[config.mk]
export PLATFORM = asap7
export DESIGN_NAME = load_store_unit
export DESIGN_NICKNAME = d
export VERILOG_FILES = /design/src/rtl/rv32_mem_pkg.sv /design/src/rtl/load_store_unit_load_extend.sv /design/src/rtl/load_store_unit.sv
export SDC_FILE = /design/constraint.sdc
export NUM_CORES = 1
export LEC_CHECK = 0
export BUFFER_PORTS_ARGS = -buffer_cell BUFx2_ASAP7_75t_R
export CORE_MARGIN = 3
export CORE_UTILIZATION = 30
export CORNER = TC
export CTS_CLUSTER_SIZE = 20
export DETAILED_ROUTE_END_ITERATION = 6
export GPL_TIMING_DRIVEN = 0
export HOLD_SLACK_MARGIN = 2.0
export PLACE_DENSITY = 0.55
export SYNTH_ARGS = -nofsm -noshare
export SYNTH_HDL_FRONTEND = slang
export SYNTH_SLANG_ARGS = --single-unit
[constraint.sdc]
# times in ps, capacitances in fF
create_clock -name clk_i -period 670 [get_ports clk_i]
set_input_delay 134 -clock clk_i [delete_from_list [all_inputs] [get_ports clk_i]]
set_output_delay 134 -clock clk_i [all_outputs]
set_load 2 [all_outputs]
[src/rtl/rv32_mem_pkg.sv]
// ============================================================================
// Module : rv32_mem_pkg
// Brief  : Shared RV32 memory-access constants, LSU state type and size helper.
// Rev    : 1.0  initial release
// ============================================================================
`default_nettype none

package rv32_mem_pkg;

    localparam logic [2:0] F3_LB  = 3'd0;
    localparam logic [2:0] F3_LH  = 3'd1;
    localparam logic [2:0] F3_LW  = 3'd2;
    localparam logic [2:0] F3_LBU = 3'd4;
    localparam logic [2:0] F3_LHU = 3'd5;
    localparam logic [2:0] F3_SB  = 3'd0;
    localparam logic [2:0] F3_SH  = 3'd1;
    localparam logic [2:0] F3_SW  = 3'd2;

    typedef enum logic [1:0] {
        ST_IDLE   = 2'd0,
        ST_ACCESS = 2'd1,
        ST_RESP   = 2'd2
    } lsu_state_e;

    // Bytes touched by an access; the unsigned variants share the low bits.
    function automatic logic [2:0] access_size(input logic [2:0] funct3);
        case (funct3[1:0])
            2'd0:    access_size = 3'd1;
            2'd1:    access_size = 3'd2;
            default: access_size = 3'd4;
        endcase
    endfunction

endpackage

`default_nettype wire

[src/rtl/load_store_unit_load_extend.sv]
// ============================================================================
// Module : load_extend
// Brief  : Extracts and sign/zero-extends a load result from a big-endian word.
// Rev    : 1.0  initial release
// ============================================================================
`default_nettype none

module load_extend
    import rv32_mem_pkg::*;
(
    input  logic [31:0] word_i,
    input  logic [2:0]  funct3_i,
    output logic [31:0] rdata_o
);

    always_comb begin
        rdata_o = 32'd0;
        case (funct3_i)
            F3_LB:   rdata_o = {{24{word_i[31]}}, word_i[31:24]};
            F3_LBU:  rdata_o = {24'd0, word_i[31:24]};
            F3_LH:   rdata_o = {{16{word_i[31]}}, word_i[31:16]};
            F3_LHU:  rdata_o = {16'd0, word_i[31:16]};
            F3_LW:   rdata_o = word_i;
            default: rdata_o = 32'd0;
        endcase
    end

endmodule

`default_nettype wire

[src/rtl/load_store_unit.sv]
// ============================================================================
// Module : load_store_unit
// Brief  : RV32 load/store initiator for a big-endian sb/sw-only data memory.
// Rev    : 1.0  initial release
// ============================================================================
`default_nettype none

module load_store_unit
    import rv32_mem_pkg::*;
#(
    parameter logic [31:0] ADDR_LIMIT  = 32'd1024,
    parameter bit          CHECK_ALIGN = 1'b1
) (
    input  logic        clk_i,
    input  logic        rst_i,
    input  logic        req_valid_i,
    output logic        req_ready_o,
    input  logic        req_we_i,
    input  logic [2:0]  req_funct3_i,
    input  logic [31:0] req_addr_i,
    input  logic [31:0] req_wdata_i,
    output logic        resp_valid_o,
    output logic        resp_err_o,
    output logic [31:0] resp_rdata_o,
    output logic        mem_we_o,
    output logic [2:0]  mem_funct3_o,
    output logic [31:0] mem_address_o,
    output logic [31:0] mem_write_data_o,
    input  logic [31:0] mem_read_data_i
);

    lsu_state_e  state_q, state_d;
    logic        we_q, we_d;
    logic [2:0]  funct3_q, funct3_d;
    logic [31:0] addr_q, addr_d;
    logic [31:0] wdata_q, wdata_d;
    logic        err_q, err_d;
    logic        cnt_q, cnt_d;
    logic [31:0] word_q, word_d;

    logic [2:0]  w_size;
    logic [32:0] w_last;
    logic        w_f3_illegal;
    logic        w_range_err;
    logic        w_misalign;
    logic        w_req_err;
    logic        w_accept;
    logic [31:0] w_ext;

    // Last byte computed in 33 bits so an address wrap is caught as out of range.
    assign w_size       = access_size(req_funct3_i);
    assign w_last       = {1'b0, req_addr_i} + {30'd0, w_size} - 33'd1;
    assign w_range_err  = (w_last > {1'b0, ADDR_LIMIT});
    assign w_f3_illegal = req_we_i ? (req_funct3_i > 3'd2)
                                   : ((req_funct3_i == 3'd3) || (req_funct3_i[2:1] == 2'b11));
    assign w_misalign   = CHECK_ALIGN &&
                          (((req_funct3_i[1:0] == 2'd1) && req_addr_i[0]) ||
                           ((req_funct3_i[1:0] == 2'd2) && (req_addr_i[1:0] != 2'd0)));
    assign w_req_err    = w_f3_illegal || w_range_err || w_misalign;
    assign w_accept     = req_valid_i && (state_q == ST_IDLE);

    load_extend u_load_extend (
        .word_i   (word_q),
        .funct3_i (funct3_q),
        .rdata_o  (w_ext)
    );

    always_ff @(posedge clk_i or posedge rst_i) begin
        if (rst_i) begin
            state_q  <= ST_IDLE;
            we_q     <= 1'b0;
            funct3_q <= 3'd0;
            addr_q   <= 32'd0;
            wdata_q  <= 32'd0;
            err_q    <= 1'b0;
            cnt_q    <= 1'b0;
            word_q   <= 32'd0;
        end else begin
            state_q  <= state_d;
            we_q     <= we_d;
            funct3_q <= funct3_d;
            addr_q   <= addr_d;
            wdata_q  <= wdata_d;
            err_q    <= err_d;
            cnt_q    <= cnt_d;
            word_q   <= word_d;
        end
    end

    always_comb begin
        state_d  = state_q;
        we_d     = we_q;
        funct3_d = funct3_q;
        addr_d   = addr_q;
        wdata_d  = wdata_q;
        err_d    = err_q;
        cnt_d    = cnt_q;
        word_d   = word_q;
        case (state_q)
            ST_IDLE: begin
                if (w_accept) begin
                    we_d     = req_we_i;
                    funct3_d = req_funct3_i;
                    addr_d   = req_addr_i;
                    wdata_d  = req_wdata_i;
                    err_d    = w_req_err;
                    cnt_d    = 1'b0;
                    state_d  = w_req_err ? ST_RESP : ST_ACCESS;
                end
            end
            ST_ACCESS: begin
                if (!we_q) begin
                    word_d = mem_read_data_i;
                end
                if (we_q && (funct3_q == F3_SH) && !cnt_q) begin
                    cnt_d = 1'b1;
                end else begin
                    state_d = ST_RESP;
                end
            end
            ST_RESP:  state_d = ST_IDLE;
            default:  state_d = ST_IDLE;
        endcase
    end

    always_comb begin
        req_ready_o      = (state_q == ST_IDLE);
        resp_valid_o     = (state_q == ST_RESP);
        resp_err_o       = (state_q == ST_RESP) && err_q;
        resp_rdata_o     = ((state_q == ST_RESP) && !err_q && !we_q) ? w_ext : 32'd0;
        mem_we_o         = 1'b0;
        mem_funct3_o     = 3'd0;
        mem_address_o    = 32'd0;
        mem_write_data_o = 32'd0;
        if (state_q == ST_ACCESS) begin
            mem_address_o = addr_q;
            if (we_q) begin
                mem_we_o = 1'b1;
                case (funct3_q)
                    F3_SW: begin
                        mem_funct3_o     = 3'd2;
                        mem_write_data_o = wdata_q;
                    end
                    // Halfword goes out high byte first, matching big-endian order.
                    F3_SH: begin
                        mem_address_o    = addr_q + {31'd0, cnt_q};
                        mem_write_data_o = {24'd0, cnt_q ? wdata_q[7:0] : wdata_q[15:8]};
                    end
                    default: mem_write_data_o = {24'd0, wdata_q[7:0]};
                endcase
            end
        end
    end

endmodule

`default_nettype wire

[asap7_excerpts/config.mk]
# Excerpt of asap7/config.mk
# A value set with ?= is a default, which the design's own settings replace.
export DONT_USE_CELLS          = *x1p*_ASAP7* *xp*_ASAP7*
export DONT_USE_CELLS          += SDF* ICG*
export IO_PLACER_H             ?= M4
export IO_PLACER_V             ?= M5
export PLACE_DENSITY ?= 0.60
export MIN_ROUTING_LAYER       ?= M2
export MIN_CLK_ROUTING_LAYER   ?= M4
export MAX_ROUTING_LAYER       ?= M7
[asap7_excerpts/tech.lef]
# Excerpt of asap7/lef/asap7_tech_1x_201209.lef
LAYER M2
  TYPE ROUTING ;
  DIRECTION HORIZONTAL ;
  WIDTH 0.018 ;
  PITCH 0.045 0.036 ;
END M2
LAYER M3
  TYPE ROUTING ;
  DIRECTION VERTICAL ;
  PITCH 0.036 ;
  WIDTH 0.018 ;
END M3
LAYER M4
  TYPE ROUTING ;
  DIRECTION HORIZONTAL ;
  PITCH 0.048 ;
  WIDTH 0.024 ;
END M4
LAYER M5
  TYPE ROUTING ;
  DIRECTION VERTICAL ;
  PITCH 0.048 ;
  WIDTH 0.024 ;
END M5
LAYER M6
  TYPE ROUTING ;
  DIRECTION HORIZONTAL ;
  PITCH 0.064 ;
  WIDTH 0.032 ;
END M6
LAYER M7
  TYPE ROUTING ;
  DIRECTION VERTICAL ;
  PITCH 0.064 ;
  WIDTH 0.032 ;
  TYPE ROUTING ;
  DIRECTION VERTICAL ;
END M7
# Excerpt of asap7/lef/asap7sc7p5t_28_R_1x_220121a.lef
SITE asap7sc7p5t
  CLASS CORE ;
  SIZE 0.054 BY 0.270 ;
END asap7sc7p5t
[asap7_excerpts/setRC.tcl]
# Excerpt of asap7/setRC.tcl
# kohm/um and fF/um, for estimates until the routed wires are extracted.
set_layer_rc -layer M2 -resistance 4.62311E-02 -capacitance 1.84542E-01
set_layer_rc -layer M3 -resistance 3.63251E-02 -capacitance 1.53955E-01
set_layer_rc -layer M4 -resistance 2.03083E-02 -capacitance 1.89434E-01
set_layer_rc -layer M5 -resistance 1.93005E-02 -capacitance 1.71593E-01
set_layer_rc -layer M6 -resistance 1.18619E-02 -capacitance 1.76146E-01
set_layer_rc -layer M7 -resistance 1.25311E-02 -capacitance 1.47030E-01
set_wire_rc -signal -resistance 3.23151E-02 -capacitance 1.73323E-01
set_wire_rc -clock -resistance 5.13971E-02 -capacitance 1.44549E-01
[asap7_excerpts/cells.lib]
/* An excerpt, not the whole library; the values are those that the flow read. It holds, for a
   selection of cell families, the type with the most total area after synthesis of the first run.
   It also covers part of the worst setup path after layout of the first run. Delay tables are given
   for some arcs of that path, cut to the rows and columns near its slews and loads. Units and
   nominal conditions, the same in each file, are given once. Other cells, attributes and tables are
   omitted. */
/* asap7/lib/NLDM/asap7sc7p5t_INVBUF_RVT_TT_nldm_220122.lib.gz */
library (asap7sc7p5t_INVBUF_RVT_TT_nldm_211120) {
  delay_model : table_lookup;
  capacitive_load_unit (1,ff);
  leakage_power_unit : "1pW";
  time_unit : "1ps";
  voltage_unit : "1V";
  nom_temperature : 25;
  nom_voltage : 0.7;
  operating_conditions (PVT_0P7V_25C) {
    process : 1;
    temperature : 25;
    voltage : 0.7;
  }
  lu_table_template (delay_template_7x7_x1) {
    variable_1 : input_net_transition;
    variable_2 : total_output_net_capacitance;
  }
  cell (BUFx3_ASAP7_75t_R) {
    area : 0.08748;
    pin (Y) {
      direction : output;
      function : "A";
      timing () {
        related_pin : "A";
        timing_sense : positive_unate;
        timing_type : combinational;
        cell_rise (delay_template_7x7_x1) {
          index_1 ("10, 20");
          index_2 ("1.44, 2.88");
          values ( \
            "17.108, 19.5031", \
            "20.3993, 22.7706" \
          );
        }
      }
    }
    pin (A) {
      direction : input;
      capacitance : 0.62959;
    }
  }
}
/* asap7/lib/NLDM/asap7sc7p5t_OA_RVT_TT_nldm_211120.lib.gz */
library (asap7sc7p5t_OA_RVT_TT_nldm_211120) {
  cell (OA21x2_ASAP7_75t_R) {
    area : 0.10206;
    leakage_power () {
      value : 177.822;
    }
    pin (Y) {
      direction : output;
      function : "(A1 * B) + (A2 * B)";
    }
    pin (A1) {
      direction : input;
      capacitance : 0.554684;
    }
    pin (A2) {
      direction : input;
      capacitance : 0.584891;
    }
    pin (B) {
      direction : input;
      capacitance : 0.572654;
    }
  }
}
/* asap7/lib/NLDM/asap7sc7p5t_SEQ_RVT_TT_nldm_220123.lib */
library (asap7sc7p5t_SEQ_RVT_TT_nldm_220123) {
  lu_table_template (delay_template_7x7) {
    variable_1 : input_net_transition;
    variable_2 : total_output_net_capacitance;
  }
  cell (DFFASRHQNx1_ASAP7_75t_R) {
    area : 0.37908;
    leakage_power () {
      value : 288.555;
    }
    pin (QN) {
      direction : output;
      function : "IQN";
      timing () {
        related_pin : "CLK";
        timing_sense : non_unate;
        timing_type : rising_edge;
        cell_fall (delay_template_7x7) {
          index_1 ("20, 40");
          index_2 ("1.44, 2.88");
          values ( \
            "63.2169, 72.3062", \
            "68.8819, 77.9739" \
          );
        }
      }
    }
    pin (CLK) {
      direction : input;
      capacitance : 0.462899;
    }
    pin (D) {
      direction : input;
      capacitance : 0.561679;
    }
    pin (RESETN) {
      direction : input;
      capacitance : 0.73979;
    }
    pin (SETN) {
      direction : input;
      capacitance : 1.07945;
    }
    ff (IQN,IQNN) {
      clear : "!SETN";
      clocked_on : "CLK";
      next_state : "!D";
      preset : "!RESETN";
    }
  }
}
/* asap7/lib/NLDM/asap7sc7p5t_SIMPLE_RVT_TT_nldm_211120.lib.gz */
library (asap7sc7p5t_SIMPLE_RVT_TT_nldm_211120) {
  lu_table_template (delay_template_7x7_x1) {
    variable_1 : input_net_transition;
    variable_2 : total_output_net_capacitance;
  }
  cell (AND3x1_ASAP7_75t_R) {
    area : 0.08748;
    pin (Y) {
      direction : output;
      function : "(A * B * C)";
      timing () {
        related_pin : "C";
        timing_sense : positive_unate;
        timing_type : combinational;
        cell_rise (delay_template_7x7_x1) {
          index_1 ("10, 20");
          index_2 ("0.72, 1.44");
          values ( \
            "24.2844, 28.0267", \
            "26.0358, 29.7683" \
          );
        }
      }
    }
    pin (A) {
      direction : input;
      capacitance : 0.589755;
    }
    pin (B) {
      direction : input;
      capacitance : 0.553015;
    }
    pin (C) {
      direction : input;
      capacitance : 0.55229;
    }
  }
  cell (NAND2x1_ASAP7_75t_R) {
    area : 0.08748;
    leakage_power () {
      value : 91.2355;
    }
    pin (Y) {
      direction : output;
      function : "(!A) + (!B)";
      timing () {
        related_pin : "B";
        timing_sense : negative_unate;
        timing_type : combinational;
        cell_rise (delay_template_7x7_x1) {
          index_1 ("20, 40");
          index_2 ("0.72, 1.44");
          values ( \
            "13.3084, 16.7799", \
            "17.7759, 22.5123" \
          );
        }
      }
    }
    pin (A) {
      direction : input;
      capacitance : 0.990183;
    }
    pin (B) {
      direction : input;
      capacitance : 0.990331;
    }
  }
  cell (OR5x1_ASAP7_75t_R) {
    area : 0.11664;
    pin (Y) {
      direction : output;
      function : "(A) + (B) + (C) + (D) + (E)";
      timing () {
        related_pin : "E";
        timing_sense : positive_unate;
        timing_type : combinational;
        cell_fall (delay_template_7x7_x1) {
          index_1 ("5, 10, 20, 40, 80");
          index_2 ("0.72, 1.44, 2.88, 5.76");
          values ( \
            "45.4282, 49.9858, 57.2298, 69.0952", \
            "46.5301, 51.051, 58.3369, 70.1981", \
            "48.4148, 52.9409, 60.2208, 72.0801", \
            "51.6454, 56.1852, 63.4548, 75.3126", \
            "56.4926, 61.1164, 68.4875, 80.4544" \
          );
        }
      }
    }
    pin (A) {
      direction : input;
      capacitance : 0.516661;
    }
    pin (B) {
      direction : input;
      capacitance : 0.469667;
    }
    pin (C) {
      direction : input;
      capacitance : 0.468006;
    }
    pin (D) {
      direction : input;
      capacitance : 0.468636;
    }
    pin (E) {
      direction : input;
      capacitance : 0.505944;
    }
  }
}
**After elaboration in Yosys (flattened, before gate mapping)**

Index checks and enable logic that the tools add are counted.

- Bits in registers: 104
- Bits in latches: 0
- Memory bits (writable): 0
- Bits in read-only memories: 0
- Bits of input ports: 103
- Output and inout port bits: 103
- Word-level logic and storage cells: 74
- Memories: 0

- Add/subtract/negate cells: 3
- Multipliers: 0
- Div/mod/pow operators: 0
- Magnitude comparators: 2
- Equal/unequal tests: 13
- Shifts and indexed selects: 0
- Mux-type cells: 23
- Bitwise operators: 1
- Reduce and logical (&&, ||, !) cells: 24

Operator list:

| kind | count |
|---|---|
| 2-to-1 mux 32 bit | 6 |
| case mux 32 bit (5 select lines) | 1 |
| case mux 32 bit (2 select lines) | 1 |
| adder 32 x 3 -> 33 bit | 1 |
| > comparator 33 x 11 -> 1 bit (second input constant) | 1 |
| subtractor 33 x 1 -> 33 bit (second input constant) | 1 |
| adder 32 x 1 -> 32 bit | 1 |
| 2-to-1 mux 2 bit | 6 |
| logical AND 1 bit | 8 |
| 2-to-1 mux 8 bit | 1 |
| equality test 2 bit (second input constant) | 3 |
| equality test 3 x 2 -> 1 bit (second input constant) | 2 |
| equality test 3 bit (second input constant) | 2 |
| case mux 3 bit (2 select lines) | 1 |
| AND reduction 2 bit | 3 |
| 2-to-1 mux 1 bit | 5 |
| equality test 2 x 1 -> 1 bit (second input constant) | 2 |
| zero test 2 bit | 2 |
| logical OR 1 bit | 4 |
| != test 2 bit (second input constant) | 2 |
| case mux 2 bit (2 select lines) | 1 |
| nonzero test 2 bit | 2 |
| equality test 3 x 1 -> 1 bit (second input constant) | 1 |
| > comparator 3 x 2 -> 1 bit (second input constant) | 1 |
| 6 further kinds | 8 |

**Logic depth before layout (Yosys ltp)**

Gate-level depths: netlist of the first run.

- Depth in word-level cells: 10
- Depth in mapped cells: 11
- Mapped depth without buffers: 9

**Cells and area by module**

From an unflattened synthesis of the first run, not the netlist that was laid out.

- Cells, all modules: 1026
- Area, all modules: 126.919 µm²

By module, submodules not included:

| module | times used | cells each | area an instance (µm²) | seq. area each (µm²) |
|---|---|---|---|---|
| load_store_unit | 1 | 921 | 117.107 | 39.424 |
| load_extend | 1 | 105 | 9.812 | 0.000 |

**Worst setup path before layout of the first run**

Ideal clock, no wire load.

- Path type: reg2out
- Start point: register we_q
- End point: output port mem_address_o[26]
- Data arrival time: 472.0 ps
- Required time: 536.0 ps
- Path slack: 64.0 ps
- Cell stages (with the launch flop): 12
- Path buffers: 2
- Path through: DFFASRHQNx1 -> BUFx6f -> OR2x2 -> OR5x1 -> OR5x1 -> OR4x1 -> BUFx3 -> OR4x1 -> OR5x1 -> OR4x1 -> NAND2x1 -> AND3x1

- Word-level cells in the longest chain between the ends: 2

Ends and longest elaborated chain:

| item | RTL line | text |
|---|---|---|
| from (decl) | load_store_unit.sv:33 | `logic we_q, we_d;` |
| from (signal assigned) | load_store_unit.sv:80 | `we_q <= we_d;` |
| 2-to-1 mux 32 bit | load_store_unit.sv:137 | `if (we_q) begin` |
| 2-to-1 mux 32 bit | load_store_unit.sv:135 | `if (state_q == ST_ACCESS) begin` |
| to (decl) | load_store_unit.sv:27 | `output logic [31:0] mem_address_o,` |

Every way passes these cells.

**Final worst setup path of the first run**

Same ends and word-level chain as after synthesis.

**Use of the excerpt's cells after synthesis of the first run**

Cells by type:

| library cell | count | area of all instances (µm²) |
|---|---|---|
| DFFASRHQNx1 | 104 | 39.424 |
| OA21x2 | 145 | 14.799 |
| NAND2x1 | 129 | 11.285 |
| AND3x1 | 43 | 3.762 |
| OR5x1 | 19 | 2.216 |
| BUFx3 | 2 | 0.175 |
| other types (31) | 508 | 50.738 |
| total | 950 | 122.399 |

**Cell delays on the worst setup path of the routed design of the first run**

Extracted parasitics: loads include the wires, and delays are computed at the effective capacitance, not at the whole load.

- Path type: reg2out
- Clock arrival at the launching flip-flop: 68.6 ps

Arc by arc:

| library cell | pins | edge in and out | input wire delay (ps) | input transition (ps) | fanout | load capacitance (fF) | arc delay (ps) | output arrival (ps) |
|---|---|---|---|---|---|---|---|---|
| DFFASRHQNx1 | CLK->QN | rise->fall | 0.0 | 31.9 | 2 | 1.93 | 69.6 | 138.1 |
| OR2x2 | A->Y | fall->fall | 0.2 | 31.9 | 2 | 1.16 | 29.4 | 167.7 |
| OR5x1 | E->Y | fall->fall | 0.1 | 10.6 | 4 | 4.22 | 63.3 | 231.1 |
| OR5x1 | E->Y | fall->fall | 1.5 | 43.5 | 2 | 1.40 | 56.3 | 288.9 |
| OR4x1 | C->Y | fall->fall | 0.1 | 21.6 | 2 | 2.19 | 46.7 | 335.7 |
| OR4x1 | C->Y | fall->fall | 0.4 | 25.5 | 2 | 2.01 | 46.7 | 382.7 |
| OR5x1 | E->Y | fall->fall | 0.4 | 24.0 | 3 | 2.10 | 56.8 | 439.9 |
| OR4x1 | B->Y | fall->fall | 0.3 | 27.2 | 2 | 1.76 | 44.7 | 484.9 |
| NAND2x1 | B->Y | fall->rise | 0.1 | 22.1 | 1 | 0.64 | 13.4 | 498.4 |
| AND3x1 | C->Y | rise->rise | 0.1 | 19.5 | 1 | 0.87 | 26.7 | 525.1 |
| BUFx3 | A->Y | rise->rise | 0.1 | 14.7 | 1 | 2.40 | 20.1 | 545.3 |

- Data arrival time: 545.6 ps
- Required time: 536.0 ps
- Path slack: -9.6 ps

==> impl_metrics.ini, run 1 <==
[run_status]
outcome = finished, violations left
failed_checks = negative setup slack

[critical_path]
startpoint_type = flop
cp_cell_sequence = OR2x2 > OR5x1 > OR5x1 > OR4x1 > OR4x1 > OR5x1 > OR4x1 > NAND2x1 > AND3x1 > BUFx3
crit_arrival_ps = 546
critPathCaptureType = output port
buffering_stage_count_on_the_worst_path_with_inverters_included = 1
critPathLaunch = we_q
critical_path.top_delay_family = simple AND/OR/NAND/NOR gates
critical_path.reg2reg.startpoint = funct3_q[0]
required_ps = 536
ws_path_type = flop to output port
crit_path_max_fanout = 4
crit_slowest_cell = DFFASRHQNx1_ASAP7_75t_R
critical-path-max-stage-delay_ps = 70

[die]
die-height_um = 26.2
dieArea_um2 = 686
fp.dieW_um = 26.2
placeableCoreArea_um2 = 397
io_pins = 206
placement_rows = 73
start_util_pct = 30.8

[sta]
post_layout_minimum_cycle_time_ps = 680
max-slew-margin-rel_pct = 63.4
report.final.setup_viol = 2
number_of_slew_limit_violations_in_the_final_report = 0
fin_setup_tns_ps = -10.1
layout_setup_ws_ps = -9.64
final.setup_skew_ps = 4.79
rsz0062_at_grt = true
achievable-frequency_ghz = 1.47
final_hold_viol_count = 0
tightest_slew_ps = 117
fin_crit_sh_pct = 101

[synth]
ys_ff_latch = 104
synth_xor_xnor_area_share_pct = 6.68
async_reset_ff_share_pct = 100
yosys.area_share.adder_pct = 0
synth_simple_gate_area_share_pct = 30.4
sequential_area_share_after_synthesis_pct = 32.2
ys_dominant_reg_cell = DFFASRHQNx1_ASAP7_75t_R
synth_top_area_share_pct = 32.2
synth.area.top_cells = DFFASRHQNx1_ASAP7_75t_R (32%), OA21x2_ASAP7_75t_R (12%), NAND2x1_ASAP7_75t_R (9.2%)
synthesis.area_um2 = 122
postSynthAreaPerCell_um2 = 0.129
synth-warning-count = 1
yosysUniqueCellTypes = 37
synth-compound-area-share_pct = 24.3
synthCells = 950
yosys.area.top_type = DFFASRHQNx1_ASAP7_75t_R
dominant_combinational_cell_family_by_area_after_synthesis = simple AND/OR/NAND/NOR gates

[job]
maxCapViolCount = 0

[global_route]
global_route_wire_length_before_repair_um = 5550
grt_pass1_vias = 9210
largest_net_degree_at_the_start_of_global_routing = 44
grt.overflow.total = 0
globalRouteTotalUtil_pct = 6.54

[clock_network]
ctsLongestPathBuffers = 2
cts_root_buf = BUFx4_ASAP7_75t_R
cts.htree.levels = 3
cts_hold_buffers = 0
clk_transition_reported_paths_ps = 32
clkSinkCount = 104
clock_latency_of_the_later_clocked_register_in_the_worst_skew_pair_ps = 69
tritoncts = built
cts_made_buffers = 9

[route]
total_iterations_of_the_first_detailed_routing_run = 4
first_iter_violations = 175
wl_per_cell_um = 2.70
ant_nets = 0
drt_wl_total_um = 3870
detailroute.via_count = 10100
route.detailed.vias_per_inst = 7.03
post-route-drc-count = 0

[pwr]
fin_total_pwr_uw = 427
pwr_density_cell_nw_per_um2 = 2840
power.static_leakage_nw = 120
peakVddDrop_mv = 0.933

[final_layout]
num-nets-final = 1385
antenna-diode-count = 0
layout_utilization_pct = 37.8
synthToLayoutAreaGrowth_pct = 22.7
final.fill_count = 2105
drive_above_1_share_pct = 45.5

[placed_design]
place_congestion = 0.562
port-buffer-count = 200
detailedPlacementHpwl_um = 3180

[worst_hold_path]
hold_path.class = flop to flop
hold_path_startpoint = wdata_q[6]
[cell usage in the layout (no fill, tap or decap), types with 3 or more instances in the layout]
| master | synthesis | layout |
|---|---|---|
| BUFx2_ASAP7_75t_R | 72 | 265 |
| OA21x2_ASAP7_75t_R | 145 | 145 |
| NAND2x1_ASAP7_75t_R | 129 | 129 |
| DFFASRHQNx1_ASAP7_75t_R | 104 | 104 |
| TIEHIx1_ASAP7_75t_R | 1 | 104 |
| NOR2x1_ASAP7_75t_R | 72 | 72 |
| INVx1_ASAP7_75t_R | 48 | 47 |
| AND3x1_ASAP7_75t_R | 43 | 42 |
| AND2x2_ASAP7_75t_R | 34 | 32 |
| XNOR2x2_ASAP7_75t_R | 30 | 30 |
| OR3x1_ASAP7_75t_R | 28 | 28 |
| AO21x1_ASAP7_75t_R | 27 | 27 |
| OR4x1_ASAP7_75t_R | 25 | 25 |
| BUFx3_ASAP7_75t_R | 2 | 22 |
| XOR2x2_ASAP7_75t_R | 21 | 21 |
| OR2x2_ASAP7_75t_R | 20 | 20 |
| OR5x1_ASAP7_75t_R | 19 | 19 |
| OA211x2_ASAP7_75t_R | 18 | 18 |
| AOI21x1_ASAP7_75t_R | 16 | 16 |
| OAI21x1_ASAP7_75t_R | 14 | 14 |
| AO32x1_ASAP7_75t_R | 14 | 14 |
| OAI22x1_ASAP7_75t_R | 14 | 14 |
| AND4x1_ASAP7_75t_R | 12 | 12 |
| NOR3x1_ASAP7_75t_R | 9 | 9 |
| BUFx4_ASAP7_75t_R | 0 | 9 |
| AND5x1_ASAP7_75t_R | 5 | 5 |
| AO221x1_ASAP7_75t_R | 5 | 5 |
| NAND3x1_ASAP7_75t_R | 4 | 4 |
| AO22x1_ASAP7_75t_R | 4 | 4 |
| AOI22x1_ASAP7_75t_R | 4 | 4 |
| INVx3_ASAP7_75t_R | 1 | 4 |
| BUFx6f_ASAP7_75t_R | 1 | 3 |
[through the flow]
step	instances	worst slack (ps)	area, um2	hold WS [ps]
after floorplan	1054	64.0	127	57.9
after CTS	1426	-21.3	149	59.7
after global routing	1433	-30.7	150	72.8
after global placement	1400	16.0	146	59.9
after detailed placement	1402	16.0	147	60.8
final	1433	-9.64	150	71.1
[cell families after synthesis]
group,after synthesis
and+or+nand+nor,400
AOI/OAI and AO/OA,269
buffers and inverters,124
DFF,104
xor gates and xnor gates,51
other,2
[per-layer routing]
layer  wire length (um)  track usage (%)
M2                 1440             13.8
M3                 1750             12.5
M4                  404             2.78
M5                  277             3.04
M6                    0                0
M7                    0                0
[cells in the mapped netlist, types with 2 or more instances]
library cell,number
NAND3x1_ASAP7_75t_R,4
AND5x1_ASAP7_75t_R,5
AO31x2_ASAP7_75t_R,2
XOR2x2_ASAP7_75t_R,21
AO32x1_ASAP7_75t_R,14
INVx1_ASAP7_75t_R,48
AO22x1_ASAP7_75t_R,4
NOR2x1_ASAP7_75t_R,72
BUFx2_ASAP7_75t_R,72
DFFASRHQNx1_ASAP7_75t_R,104
OR5x1_ASAP7_75t_R,19
AO221x1_ASAP7_75t_R,5
OAI21x1_ASAP7_75t_R,14
OR2x2_ASAP7_75t_R,20
AND2x2_ASAP7_75t_R,34
AOI21x1_ASAP7_75t_R,16
AND4x1_ASAP7_75t_R,12
XNOR2x2_ASAP7_75t_R,30
AOI22x1_ASAP7_75t_R,4
NOR3x1_ASAP7_75t_R,9
OA22x2_ASAP7_75t_R,2
OAI22x1_ASAP7_75t_R,14
OA211x2_ASAP7_75t_R,18
BUFx3_ASAP7_75t_R,2
AND3x1_ASAP7_75t_R,43
AO21x1_ASAP7_75t_R,27
OR4x1_ASAP7_75t_R,25
OR3x1_ASAP7_75t_R,28
NAND2x1_ASAP7_75t_R,129
AOI211x1_ASAP7_75t_R,2
OA21x2_ASAP7_75t_R,145
[final cells by class]
class	instances	area, um2	area share (%)
Tap cell	146	4.26	2.84
Multi-Input combinational cell	720	75.4	50.2
Clock inverter	4	0.306	0.204
Tie cell	106	4.64	3.09
Timing Repair Buffer	219	17.1	11.4
Clock buffer	12	1.47	0.981
Inverter	49	2.23	1.49
Sequential cell	104	39.4	26.3
Buffer	73	5.34	3.55
[worst reg2reg max path, stage by stage (launching register included)]
cell,delay [ps]
DFFASRHQNx1_ASAP7_75t_R,65
BUFx2_ASAP7_75t_R,35
INVx1_ASAP7_75t_R,26
NAND2x1_ASAP7_75t_R,46
OR3x1_ASAP7_75t_R,40
BUFx2_ASAP7_75t_R,33
OR3x1_ASAP7_75t_R,46
OA211x2_ASAP7_75t_R,42
AND2x2_ASAP7_75t_R,20
[sequential cells by signal, indices dropped and copies added (netlist names)]
signal / cells
addr_q: 32
wdata_q: 32
word_q: 32
funct3_q: 3
state_q: 2
cnt_q: 1
err_q: 1
we_q: 1
[where the power goes]
group          switching, mW  total (mW)  internal, mW
Clock                 0.0630       0.106        0.0431
Sequential            0.0173       0.176         0.159
Combinational         0.0737       0.145        0.0707
[worst paths after layout]
check | end | cells after the start | slack, ps
min in group asynchronous | wdata_q[20] | 2 | 78
worst max register to register | state_q[1] | 8 | 318
worst max-delay path | mem_address_o[26] | 10 | -10
worst min-delay path | wdata_q[6] | 2 | 71
max in group asynchronous | addr_q[23] | 3 | 492
worst min register to register | wdata_q[6] | 2 | 71
[timing repair]
| action | in CTS | in global routing |
|---|---|---|
| resized for setup | 7 | 9 |
| pin swaps | 15 | 11 |
| gates cloned | 0 | 0 |
| endpoints found under the setup margin | 11 | 13 |
| setup buffers | 8 | 10 |
Power figures use the tool's default switching activity.
==> run 2: changes to the inputs <==
--- a/config.mk
+++ b/config.mk
@@ -8,3 +8,2 @@
 export BUFFER_PORTS_ARGS = -buffer_cell BUFx2_ASAP7_75t_R
-export CORE_MARGIN = 3
 export CORE_UTILIZATION = 30
@@ -18,2 +17,4 @@
 export SYNTH_HDL_FRONTEND = slang
+export SYNTH_HIERARCHICAL = 1
+export SYNTH_MINIMUM_KEEP_SIZE = 0
 export SYNTH_SLANG_ARGS = --single-unit
--- a/constraint.sdc
+++ b/constraint.sdc
@@ -4,2 +4,2 @@
 set_output_delay 134 -clock clk_i [all_outputs]
-set_load 2 [all_outputs]
+set_load 1 [all_outputs]
==> impl_metrics.ini, run 2 <==
[run_status]
outcome = finished clean

[critical_path]
startpoint_type = flop
critical_path.reg2reg.startpoint = state_q[1]
critPathCaptureType = output port
regToRegEndpoint = addr_q[29]
worst_setup_path_endpoint = mem_address_o[31]
required_ps = 536
ws_path_type = flop to output port
crit_arrival_ps = 524
reg2reg_setup_slack_ps = 366
timing.reg2reg.worst_path_depth = 5
crit_path_max_fanout = 4
critPathLaunch = cnt_q

[global_route]
largest_net_degree_at_the_start_of_global_routing = 40
grt_pass1_vias = 9768
grt.overflow.total = 0
global_route_wire_length_before_repair_um = 5290
globalRouteTotalUtil_pct = 8.17

[sta]
report.final.setup_viol = 0
tightest_slew_ps = 78.6
number_of_slew_limit_violations_in_the_final_report = 0
final.setup_skew_ps = 6.14
fin_setup_tns_ps = 0
rsz0062_at_grt = true
max-slew-margin-rel_pct = 75.4
achievable-frequency_ghz = 1.52
final_hold_viol_count = 0
layout_setup_ws_ps = 11.9
fin_crit_sh_pct = 98.2
post_layout_minimum_cycle_time_ps = 658

[die]
die-height_um = 22.6
dieArea_um2 = 509
placement_rows = 75
io_pins = 206
placeableCoreArea_um2 = 416
start_util_pct = 30.5
fp.dieW_um = 22.6

[synth]
synth.top_cells.by_count = OA21x2_ASAP7_75t_R (130), DFFASRHQNx1_ASAP7_75t_R (104), NAND2x1_ASAP7_75t_R (90)
synth-warning-count = 33
yosys.area.top_type = DFFASRHQNx1_ASAP7_75t_R
synth.area.top_cells = DFFASRHQNx1_ASAP7_75t_R (31%), OA21x2_ASAP7_75t_R (10%), NAND2x1_ASAP7_75t_R (6.2%)
ys_dominant_reg_cell = DFFASRHQNx1_ASAP7_75t_R
postSynthAreaPerCell_um2 = 0.124
synthesis.area_um2 = 127
yosysUniqueCellTypes = 41
synthCells = 1026
ys_ff_latch = 104
async_reset_ff_share_pct = 100
synth_top_area_share_pct = 31.1
most_frequent_cell_after_synthesis = OA21x2_ASAP7_75t_R
sequential_area_share_after_synthesis_pct = 31.1

[pwr]
peakVddDrop_mv = 1.05
power.static_leakage_nw = 127
pwr_density_cell_nw_per_um2 = 2780
fin_total_pwr_uw = 428

[final_layout]
synthToLayoutAreaGrowth_pct = 21.3
layout_utilization_pct = 37.1
antenna-diode-count = 0
mostFrequentLayoutCell = BUFx2_ASAP7_75t_R
layout_common_cells = BUFx2_ASAP7_75t_R (265), OA21x2_ASAP7_75t_R (130), DFFASRHQNx1_ASAP7_75t_R (104), TIEHIx1_ASAP7_75t_R (104), NAND2x1_ASAP7_75t_R (90)
final.fill_count = 2202
num-nets-final = 1456
finalInstanceArea_um2 = 154
largest_registers = addr_q (32), wdata_q (32), word_q (32)
drive_above_1_share_pct = 46.1

[route]
detailroute.via_count = 10600
ant_nets = 0
dr_wl_m4_um = 239
wl_per_cell_um = 2.32
highest_layer = M5
post-route-drc-count = 0
first_iter_violations = 223
total_iterations_of_the_first_detailed_routing_run = 5
m3_wirelength_um = 1700
route.layer.m2.wl_um = 1330
route.detailed.vias_per_inst = 7.03
drt_wl_total_um = 3490

[placed_design]
placed_cell_area_um2 = 151
detailedPlacementHpwl_um = 2840
post-place-ws_ps = 36.2
place_congestion = 0.584
port-buffer-count = 196

[clock_network]
cts_root_buf = BUFx4_ASAP7_75t_R
clock_latency_of_the_later_clocked_register_in_the_worst_skew_pair_ps = 69
tritoncts = built
ctsLongestPathBuffers = 2
cts.htree.levels = 3
clk_transition_reported_paths_ps = 34
cts_made_buffers = 9
clkSinkCount = 104

[worst_hold_path]
hold_path.class = input pin to asynchronous set/reset pin

[job]
maxCapViolCount = 0
[run 2: cell families after synthesis]
kind of cell | count (synthesis) | share of synthesized area [%]
AND/OR/NAND/NOR | 402 | 29.1
AO/OA/AOI/OAI | 299 | 25.4
buffers and inverters | 169 | 8.01
flip-flops | 104 | 31.1
XOR/XNOR | 50 | 6.32
other | 2 | 0.0689
[run 2: worst max-delay path, cell delays in order, from the launching register on]
cell and delay, ps:
DFFASRHQNx1_ASAP7_75t_R 68, OR2x2_ASAP7_75t_R 29, OR5x1_ASAP7_75t_R 56, OR5x1_ASAP7_75t_R 56
OR5x1_ASAP7_75t_R 62, OR3x1_ASAP7_75t_R 38, OR2x2_ASAP7_75t_R 30, OR4x1_ASAP7_75t_R 43
XOR2x2_ASAP7_75t_R 35, AND2x2_ASAP7_75t_R 19, BUFx3_ASAP7_75t_R 16
[run 2: worst min-delay path by stage]
stage	startpoint	to	slack [ps]	cells past startpoint
3_3_place_gp	cnt_q	cnt_q	62	1
2_1_floorplan	cnt_q	cnt_q	58	1
3_5_place_dp	cnt_q	cnt_q	63	1
4_1_cts	rst_i	wdata_q[14]	55	2
6_report	rst_i	wdata_q[14]	59	2
5_1_grt	rst_i	wdata_q[14]	53	2
[run 2: layer usage]
metal | GRT usage (%) | up-vias
M7 | 0 | -
M6 | 0 | 0
M5 | 3.50 | 0
M4 | 1.68 | 163
M3 | 16.5 | 559
M2 | 18.3 | 5769
M1 | - | 4106
[run 2: power breakdown]
group          internal, mW  switching (mW)  leakage, nW
clock network        0.0306          0.0685         1.92
registers             0.159          0.0186         17.9
logic                0.0749          0.0765          108
[run 2: layout make-up]
class	instances	area [um2]	share of cell area, %
plain buffers	81	6.18	4.02
clock buffers	9	0.919	0.597
clock inverters	6	0.656	0.426
inverters	87	3.92	2.55
multi-input cells	751	77.2	50.2
flip-flops and latches	104	39.4	25.6
well taps	150	4.37	2.84
tie cells	106	4.64	3.01
repair buffers	213	16.6	10.8
[run 2: through the flow]
stage               instances  hold WS [ps]
global placement         1476          62.0
finish                   1507          58.6
global route             1507          53.3
detailed placement       1479          63.0
CTS                      1503          55.2
floorplan                1130          57.9
[run 2: repair_timing]
action                     CTS  global route
setup buffers                9             5
hold buffers                 0             0
pin swaps                    6            10
resized for setup            0             1
setup endpoints to repair   10             7
==> run 3: changes to the inputs <==
CORE_ASPECT_RATIO = 1.75   (was unset)
PLACE_DENSITY = 0.6   (was 0.55)
==> impl_metrics.ini, run 3 (synthesized netlist as in run 2, its figures left out) <==
[run_status]
outcome = finished clean

[route]
dr_wl_m4_um = 315
m3_wirelength_um = 1970
ant_nets = 0
total_iterations_of_the_first_detailed_routing_run = 4
drt_wl_total_um = 3650
route.layer.m2.wl_um = 1220
first_iter_violations = 240
route.detailed.vias_per_inst = 6.82
post-route-drc-count = 0
wl_per_cell_um = 2.34
detailroute.via_count = 10600

[placed_design]
place_congestion = 0.561
port-buffer-count = 196
detailedPlacementHpwl_um = 3020

[final_layout]
largest_registers = addr_q (32), wdata_q (32), word_q (32)
antenna-diode-count = 0
layout_utilization_pct = 37.3
layout_common_cells = BUFx2_ASAP7_75t_R (266), OA21x2_ASAP7_75t_R (130), DFFASRHQNx1_ASAP7_75t_R (104), TIEHIx1_ASAP7_75t_R (104), NAND2x1_ASAP7_75t_R (90)
synthToLayoutAreaGrowth_pct = 23.0
num-nets-final = 1455
drive_above_1_share_pct = 46.1
mostFrequentLayoutCell = BUFx2_ASAP7_75t_R

[pwr]
pwr_density_cell_nw_per_um2 = 2910
power.static_leakage_nw = 128
peakVddDrop_mv = 1.12

[die]
dieArea_um2 = 513
die-height_um = 29.2
fp.dieW_um = 17.5
placeableCoreArea_um2 = 418
placement_rows = 100
io_pins = 206
start_util_pct = 30.3

[critical_path]
crit_path_max_fanout = 6
regToRegEndpoint = addr_q[11]
critPathCaptureType = output port
crit_arrival_ps = 519
reg2reg_setup_slack_ps = 368
ws_path_type = flop to output port
critical_path.reg2reg.startpoint = state_q[1]
timing.reg2reg.worst_path_depth = 5
startpoint_type = flop
required_ps = 536

[sta]
tightest_slew_ps = 93.2
post_layout_minimum_cycle_time_ps = 653
fin_setup_tns_ps = 0
max-slew-margin-rel_pct = 70.9
fin_crit_sh_pct = 97.5
final.setup_skew_ps = 4.57
rsz0062_at_grt = true
achievable-frequency_ghz = 1.53
final_hold_viol_count = 0
report.final.setup_viol = 0
number_of_slew_limit_violations_in_the_final_report = 0

[job]
maxCapViolCount = 0

[clock_network]
tritoncts = built
cts_root_buf = BUFx8_ASAP7_75t_R
ctsLongestPathBuffers = 2
cts_made_buffers = 9
clk_transition_reported_paths_ps = 22
clkSinkCount = 104
clock_latency_of_the_later_clocked_register_in_the_worst_skew_pair_ps = 58
cts.htree.levels = 3
cts_hold_buffers = 0

[worst_hold_path]
worst_hold_path.endpoint = wdata_q[6]
hold_path.class = flop to flop
hold_path_startpoint = wdata_q[6]
min_path_cells = 2

[global_route]
global_route_wire_length_before_repair_um = 5440
grt.overflow.total = 0
largest_net_degree_at_the_start_of_global_routing = 44
globalRouteTotalUtil_pct = 8.45
grt_pass1_vias = 9676
==> run 3: power by group <==
group | total (mW) | switching [mW] | leakage [nW] | internal (mW)
Sequential | 0.178 | 0.0186 | 17.9 | 0.159
Clock | 0.124 | 0.0671 | 3.06 | 0.0567
Combinational | 0.152 | 0.0774 | 107 | 0.0744
Total | 0.454 | 0.163 | 128 | 0.290
==> run 3: timing repair <==
action                                  in CTS  in global routing
resized for setup                            1                  2
endpoints found under the setup margin       8                  3
cloned                                       0                  0
setup buffers                                8                  5
pin swaps                                    5                  8
==> run 3: through the flow <==
stage	std cells	total power, mW	worst slack [ps]	area (um2)	hold WS [ps]
floorplan	1130	0.302	80.5	131	57.9
global placement	1526	0.331	33.0	152	61.7
detailed placement	1528	0.333	31.5	152	61.7
CTS	1551	0.457	2.44	156	72.8
global route	1556	0.471	-0.128	156	73.3
finish	1556	0.454	16.9	156	72.3
==> run 3: layout make-up <==
class                      count  area (um2)
tie                          106        4.64
multi-input combinational    751        77.3
sequential                   104        39.4
inverter                      87        3.92
tap                          200        5.83
timing repair buffer         211        16.3
clock inverter                 4       0.671
fill                        2236         262
buffer                        82        6.27
clock buffer                  11        1.82
==> run 3: worst max-delay path by stage <==
stage / cells past startpoint / endpoint / from
CTS: 10 / mem_address_o[31] / cnt_q
detailed placement: 10 / mem_address_o[31] / cnt_q
global placement: 10 / mem_address_o[31] / cnt_q
global route: 12 / mem_address_o[18] / cnt_q
floorplan: 11 / mem_address_o[18] / cnt_q
finish: 10 / mem_address_o[31] / cnt_q
==> run 3: critical path, stage by stage (launching register included) <==
cell                     delay (ps)
DFFASRHQNx1_ASAP7_75t_R          64
OR2x2_ASAP7_75t_R                29
OR5x2_ASAP7_75t_R                62
OR5x1_ASAP7_75t_R                54
OR5x1_ASAP7_75t_R                56
OR3x1_ASAP7_75t_R                40
OR2x2_ASAP7_75t_R                34
OR4x1_ASAP7_75t_R                46
XOR2x2_ASAP7_75t_R               36
AND2x2_ASAP7_75t_R               19
BUFx2_ASAP7_75t_R                18
==> run 3: layer usage <==
layer,up-vias,global-route usage [%],share of wire (%)
M7,-,0,0
M3,600,19.2,54
M6,0,0,0
M2,5797,16.8,33
M5,2,2.57,4.0
M1,4104,-,-
M4,111,2.12,8.6
